===== src/rtl/ffo_pkg.sv =====
// Shared types and helpers for the find-first-one scan sequencer.
package ffo_pkg;

  typedef enum logic [2:0] {
    StIdle,
    StLaunch,
    StWait,
    StEmit,
    StDone,
    StErr
  } state_e;

  localparam int unsigned DefaultN = 32;

  typedef logic [0:$clog2(DefaultN)-1] pos_t;

  function automatic int unsigned timeout_cycles(input int unsigned n);
    return 2 * n + 4;
  endfunction

endpackage


===== src/rtl/ffo_scan_sequencer.sv =====
// Enumerates every set bit of a vector by repeatedly launching an external FFO engine,
// clearing each found bit and streaming its position out; owns the engine-ready watchdog.
module ffo_scan_sequencer
  import ffo_pkg::*;
#(
  parameter int unsigned N       = 32,
  parameter int unsigned PW      = $clog2(N),
  parameter int unsigned TIMEOUT = timeout_cycles(N)
) (
  input  logic          clk_i,
  input  logic          rst_i,
  input  logic          in_valid_i,
  output logic          in_ready_o,
  input  logic [0:N-1]  in_vec_i,
  output logic          ffo_start_o,
  output logic [0:N-1]  ffo_b_o,
  input  logic [0:PW-1] ffo_p_i,
  input  logic          ffo_ready_i,
  output logic          pos_valid_o,
  input  logic          pos_ready_i,
  output logic [0:PW-1] pos_o,
  output logic          pos_last_o,
  output logic          done_o,
  output logic [PW:0]   count_o,
  output logic          err_o
);

  localparam int unsigned TW = $clog2(TIMEOUT + 1);
  localparam int unsigned CW = PW + 1;

  state_e        state_q, state_d;
  logic [0:N-1]  work_q, work_d;
  logic [0:N-1]  cleared;
  logic [0:PW-1] pos_q, pos_d;
  logic          pos_valid_q, pos_valid_d;
  logic          pos_last_q, pos_last_d;
  logic [CW-1:0] count_q, count_d;
  logic          err_q, err_d;
  logic [TW-1:0] timer_q, timer_d;

  always_comb begin
    state_d     = state_q;
    work_d      = work_q;
    pos_d       = pos_q;
    pos_valid_d = pos_valid_q;
    pos_last_d  = pos_last_q;
    count_d     = count_q;
    err_d       = err_q;
    timer_d     = timer_q;
    cleared          = work_q;
    cleared[ffo_p_i] = 1'b0;

    unique case (state_q)
      StIdle: begin
        timer_d = '0;
        if (in_valid_i) begin
          work_d  = in_vec_i;
          count_d = '0;
          // A zero vector never reaches the engine: its result would be undefined.
          state_d = (in_vec_i == '0) ? StDone : StLaunch;
        end
      end
      StLaunch: begin
        // The launch cycle counts toward the watchdog so err lands TIMEOUT cycles after start.
        timer_d = TW'(1);
        state_d = StWait;
      end
      StWait: begin
        if (ffo_ready_i) begin
          pos_d       = ffo_p_i;
          pos_valid_d = 1'b1;
          work_d      = cleared;
          pos_last_d  = (cleared == '0);
          state_d     = StEmit;
        end else if (timer_q == TW'(TIMEOUT - 1)) begin
          err_d   = 1'b1;
          state_d = StErr;
        end else begin
          timer_d = timer_q + TW'(1);
        end
      end
      StEmit: begin
        if (pos_ready_i) begin
          pos_valid_d = 1'b0;
          count_d     = count_q + CW'(1);
          state_d     = pos_last_q ? StDone : StLaunch;
        end
      end
      StDone: begin
        state_d = StIdle;
      end
      StErr: begin
        pos_valid_d = 1'b0;
      end
      default: begin
        state_d = StIdle;
      end
    endcase
  end

  always_ff @(posedge clk_i) begin
    if (rst_i) begin
      state_q     <= StIdle;
      work_q      <= '0;
      pos_q       <= '0;
      pos_valid_q <= 1'b0;
      pos_last_q  <= 1'b0;
      count_q     <= '0;
      err_q       <= 1'b0;
      timer_q     <= '0;
    end else begin
      state_q     <= state_d;
      work_q      <= work_d;
      pos_q       <= pos_d;
      pos_valid_q <= pos_valid_d;
      pos_last_q  <= pos_last_d;
      count_q     <= count_d;
      err_q       <= err_d;
      timer_q     <= timer_d;
    end
  end

  assign in_ready_o  = (state_q == StIdle);
  assign ffo_start_o = (state_q == StLaunch);
  assign ffo_b_o     = work_q;
  assign pos_valid_o = pos_valid_q;
  assign pos_o       = pos_q;
  assign pos_last_o  = pos_last_q;
  assign done_o      = (state_q == StDone);
  assign count_o     = count_q;
  assign err_o       = err_q;

endmodule


===== config.mk =====
export PLATFORM = asap7
export DESIGN_NAME = ffo_scan_sequencer
export DESIGN_NICKNAME = d
export VERILOG_FILES = /design/src/rtl/ffo_pkg.sv /design/src/rtl/ffo_scan_sequencer.sv
export SDC_FILE = /design/constraint.sdc
export NUM_CORES = 1
export LEC_CHECK = 0
export ABC_CLOCK_PERIOD_IN_PS = 463
export BUFFER_PORTS_ARGS = -buffer_cell BUFx4_ASAP7_75t_R
export CORE_MARGIN = 2
export CORE_UTILIZATION = 35
export CORNER = TC
export DETAILED_ROUTE_END_ITERATION = 8
export SETUP_SLACK_MARGIN = 5.0
export SYNTH_ARGS = -nofsm -noshare
export SYNTH_HDL_FRONTEND = slang
export SYNTH_SLANG_ARGS = --single-unit

===== constraint.sdc =====
# times in ps, capacitances in fF
create_clock -name clk_i -period 463 [get_ports clk_i]
set_input_delay 92.6 -clock clk_i [delete_from_list [all_inputs] [get_ports clk_i]]
set_output_delay 92.6 -clock clk_i [all_outputs]
set_load 10 [all_outputs]

Yosys cells after proc, flatten, opt, wreduce, memory -nomap -nowiden
Index checks and enable logic that the tools add are counted. W data, S select, Z words.

Bits in registers: 56. Input bits: 42. Output and inout bits: 49. Logic and storage cells: 65.

$add $sub $neg: 2. $lt $le $gt $ge: 2. Equality and inequality tests: 12. Multiplexer cells: 21. Bitwise gates (word level): 5. Reduce and logical (&&, ||, !) cells: 15.

Operator list (number): $logic_not A32 Y1 (2); $mux W32 (2); $pmux W32 S2 (1); $and A32 B32 Y32 (1); $not A32 Y32 (1); $pmux W7 S3 (1); $mux W3 (6); $pmux W3 S5 (1); $reduce_and A3 Y1 (5); $mux W7 (2); $mux W6 (2); $pmux W6 S2 (1); $ne A2 B2 Y1 const B (5); $add A7 B1 Y7 const B (1); $eq A7 B7 Y1 const B (1); $add A6 B1 Y6 const B (1); $eq A3 B2 Y1 const B (2); $eq A3 B3 Y1 const B (2); $ge A6 B6 Y1 const B (1); $lt A6 B1 Y1 const B (1); $not A5 Y6 (1); $reduce_bool A3 Y1 (2); $demux W1 S5 (1); $reduce_and A4 Y1 (1); 9 further kinds (13).

Logic depth before layout (Yosys ltp)
Depth after elaboration: 9. Gate-level depth with buffers: 7. Mapped depth without buffers: 6.

Worst setup path before layout
Ideal clock, no wire load.

Kind: input -> register. Start point: input port ffo_p_i[1] (netlist bit). End point: register pos_last_q (netlist: pos_last_o). Library setup time: 20.6 ps. Data arrival time: 286.2 ps. Data required time: 442.4 ps. Slack: 156.2 ps. Stages: 7. Buffers on the path: 1. Cell sequence: BUFx8 NOR2x1 AND4x2 OA22x2 AND5x1 AND4x1 AO32x1.

Cells in the longest elaborated chain, start to end: 8. Elaborated cells on any way between the ends: 9. Those cells by class: 2 x order compare; 2 x mux; 3 x bitwise; 2 x reduce/logical.

Ends and longest elaborated chain: start, declared (RTL line ffo_scan_sequencer.sv:17) `input logic [0:PW-1] ffo_p_i,`; $not A5 Y6 (not written as such) (*) (RTL line ffo_scan_sequencer.sv:51) `cleared[ffo_p_i] = 1'b0;`; $ge A6 B6 Y1 (not written as such) or $lt A6 B1 Y1 (tied branches) (RTL line ffo_scan_sequencer.sv:51); $logic_and A1 B1 Y1 (not written as such) (RTL line ffo_scan_sequencer.sv:51); $mux W1 (not written as such) (RTL line ffo_scan_sequencer.sv:51); $demux W1 S5 (*) (RTL line ffo_scan_sequencer.sv:51); $not A32 Y32 (no line) (*); $and A32 B32 Y32 (no line) (*); $logic_not A32 Y1 (*) (RTL line ffo_scan_sequencer.sv:73) `pos_last_d = (cleared == '0);`; end signal, assigned (RTL line ffo_scan_sequencer.sv:116) `pos_last_q <= pos_last_d;`; end, declared (RTL line ffo_scan_sequencer.sv:36) `logic pos_last_q, pos_last_d;`.

Every way passes the cells marked *; elsewhere a longest branch is shown, timed or not. A chain may end at the register's enable or synchronous reset.

Worst setup path in the final report
Start point: register state_q[1]. End point: output port ffo_start_o.

Cells in the longest elaborated chain, start to end: 1.

Ends and longest elaborated chain: start, declared (RTL line ffo_scan_sequencer.sv:31) `state_e state_q, state_d;`; start signal, assigned (RTL line ffo_scan_sequencer.sv:103) `state_q <= StIdle;`; start signal, assigned (RTL line ffo_scan_sequencer.sv:112) `state_q <= state_d;`; $eq A3 B1 Y1 (RTL line ffo_scan_sequencer.sv:124) `assign ffo_start_o = (state_q == StLaunch);`; end, declared (RTL line ffo_scan_sequencer.sv:15) `output logic ffo_start_o,`.

No other way between the ends.

==> summary.txt <==
Run status
  – Status: complete, no violations

Route
  – Drt wl/cell: 2.35 um
  – Wirelength, routed: 1390 um
  – Vias: 4272
  – DRC Markers: 0
  – DRT iter0 DRCs: 122
  – Vias per std cell: 7.19
  – Post-route ant nets: 0
  – First-pass detailed-route iteration total: 4

Clock tree
  – CTS buffer count: 5
  – CTS Hold Buffers Added: 0
  – Resized Gates After CTS: 0
  – Clock sink total: 56
  – H-tree Lvls: 2
  – CTS tree: built
  – Clock root buffer: BUFx4
  – Clock buffer depth: 2
  – Post-CTS Setup Repair Bufs: 0
  – Worst-path clk slew: 27 ps
  – Clock latency on the worst-skew pair: 60 ps

Power and ir drop
  – Final Power: 0.000784 W
  – Leak pwr: 55.5 nW
  – Max VDD drop: 2510 uV
  – PwrDens: 12300 nW/um^2

Die
  – Initial Util: 35.6%
  – Core area: 149 sq um
  – Die Area: 266 sq um
  – Die Wd: 16.3 um
  – Row Count: 45
  – I/O Pins: 91
  – Vert. Die Dim: 16.3 um

Timing
  – Slew HR: 42.3%
  – Max Freq: 2760 MHz
  – Clock Skew: 3.31 ps
  – Max-slew violation count: 0
  – TNS Setup: 0 ps
  – Hold Vio Cnt, Final: 0
  – Fin crit period: 362 ps
  – Worst-margin pin slew: 185 ps
  – Final period utilization: 78.1%
  – Final setup fails: 0
  – RSZ-0062 raised after global routing: false

Place
  – Routability cong.: 0.557
  – IO buf count: 90
  – DP Wirelength: 1100 um

Synth
  – Top cell type's share of synthesized area: 30.8%
  – Top cells by area, synth: DFFHQNx1 (31%), AOI211x1 (11%), OA211x2 (9.0%)
  – Netlist Area Pre-Place: 53.0 sq um
  – Cell variety after synth: 37
  – Mean post-synth cell area: 0.123 sq um
  – Cell accounting for the most synthesized area: DFFHQNx1
  – FF+latch count, synth: 56
  – Post-Synthesis Cells: 430
  – Syn. warnings: 1
  – Sequential area share after synthesis: 30.8%
  – Syn Nets: 472

Critical path
  – Cell Chain, Critical Path: BUFx3, NAND2x1, NOR2x1, BUFx4
  – Reg2reg end: ffo_b_o[3]
  – CP max FO: 10
  – RR Startpoint: state_q[2]
  – Startpoint Class: register
  – R2R Setup Slk: 102 ps
  – CP Class: register to output port
  – Nature of the critical path endpoint: output port
  – Worst Reg2Reg Path Length in Cells: 6
  – Worst path slowest cell: DFFHQNx1
  – CP required: 370 ps
  – Max stage delay on crit path: 90 ps
  – CP arrival: 269 ps

Hold path
  – Hold Path Stages: 1
  – HP Start: err_o
  – HP Class: register to register
  – Worst hold endpoint: err_o

Final layout
  – Ant. Diodes: 0
  – Most frequent cells in the layout: BUFx4 (95), INVx1 (67), DFFHQNx1 (56), OA211x2 (41), AOI211x1 (32)
  – Area grow syn2layout: 19.9%
  – Most common cell after layout, fill and taps aside: BUFx4
  – Layout cell share with drive strength beyond 1: 39.7%
  – Fillers: 757
  – Final nets: 548

Global route
  – Number of global-route vias before repair: 3932
  – Global route total overflow: 0
  – First-pass GRT wire length: 2150 um
  – Total global-route track usage: 6.30%
  – Largest net degree at the start of global routing: 39

Run
  – Maxcap violations: 0
==> sequential cells by signal, indices dropped and copies added, names as in the netlist <==
register	count
ffo_b_o	32
pos_o	5
err_o	1
timer_q	7
state_q	3
count_o	6
pos_valid_o	1
pos_last_o	1
==> logic make-up after synthesis <==
logic type / after synthesis / synth area share [%]
xor gates and xnor gates: 6 / 1.84
AOI/OAI and AO/OA: 131 / 31.7
DFF: 56 / 30.8
and+or+nand+nor: 139 / 25.2
buffers and inverters: 98 / 10.5
==> critical path: cells and delay by family (launching register included) <==
family | cells | cell delay (ps)
flip-flops | 1 | 90
buffers and inverters | 2 | 80
AND/OR/NAND/NOR | 2 | 38
==> per-layer routing <==
layer	wire length (um)	share of wire (%)	track usage, %
M3	651	47	12.1
M4	154	11	3.03
M2	546	39	13.9
M6	0	0	0
M7	0	0	0
M5	41	2.9	1.57
==> cells in the mapped netlist <==
cell type	number
AND2x2	17
AND3x1	22
AND4x1	10
AND4x2	1
AND5x1	7
AO21x1	29
AO31x2	3
AO32x1	2
AOI211x1	32
AOI21x1	5
AOI221x1	1
AOI22x1	1
BUFx2	23
BUFx4f	2
BUFx6f	3
BUFx8	1
DFFHQNx1	56
INVx1	67
INVx2	2
NAND2x1	30
NAND2x2	1
NOR2x1	11
NOR2x2	1
NOR3x1	3
NOR3x2	1
OA211x2	41
OA21x2	8
OA22x2	5
OAI21x1	3
OAI22x1	1
OR2x2	11
OR2x4	1
OR3x1	12
OR4x1	6
OR5x1	5
XNOR2x1	1
XNOR2x2	5
==> worst max-delay path by stage <==
stage,to,startpoint,slack (ps),cells past startpoint
finish,ffo_start_o,state_q[1],101,4
CTS,ffo_start_o,state_q[1],100,4
global placement,pos_last_o,ffo_p_i[3],108,7
global route,ffo_b_o[12],state_q[1],87,5
floorplan,pos_last_o,ffo_p_i[1],156,7
detailed placement,pos_last_o,ffo_p_i[3],107,7
==> report_power, final <==
group          internal [W]  leakage, nW  switching (W)
Clock             0.0000199        0.597      0.0000424
Combinational      0.000189         42.3       0.000286
Sequential         0.000207         12.5      0.0000399
==> metrics by stage <==
step / hold slack (ps) / std cells / setup WS, ps / cell area, sq um / utilization (%)
2_1_floorplan: 51.9 / 430 / 156 / 53.0 / -
3_3_place_gp: 54.5 / 589 / 108 / 63.1 / 42.4
3_5_place_dp: 54.9 / 589 / 107 / 63.1 / 42.4
4_1_cts: 54.6 / 594 / 99.7 / 63.6 / 42.7
5_1_grt: 56.0 / 594 / 87.0 / 63.6 / 42.7
6_report: 53.5 / 594 / 101 / 63.6 / 42.7
==> area by class of cell <==
type / instances / area, sq um / share of cell area [%]
multi-input combinational: 276 / 31.1 / 49.0
sequential: 56 / 16.3 / 25.7
timing repair buffer: 98 / 9.94 / 15.6
inverter: 69 / 3.05 / 4.79
tap: 90 / 2.62 / 4.13
clock buffer: 5 / 0.510 / 0.802
(Power assumes the default switching activity.)
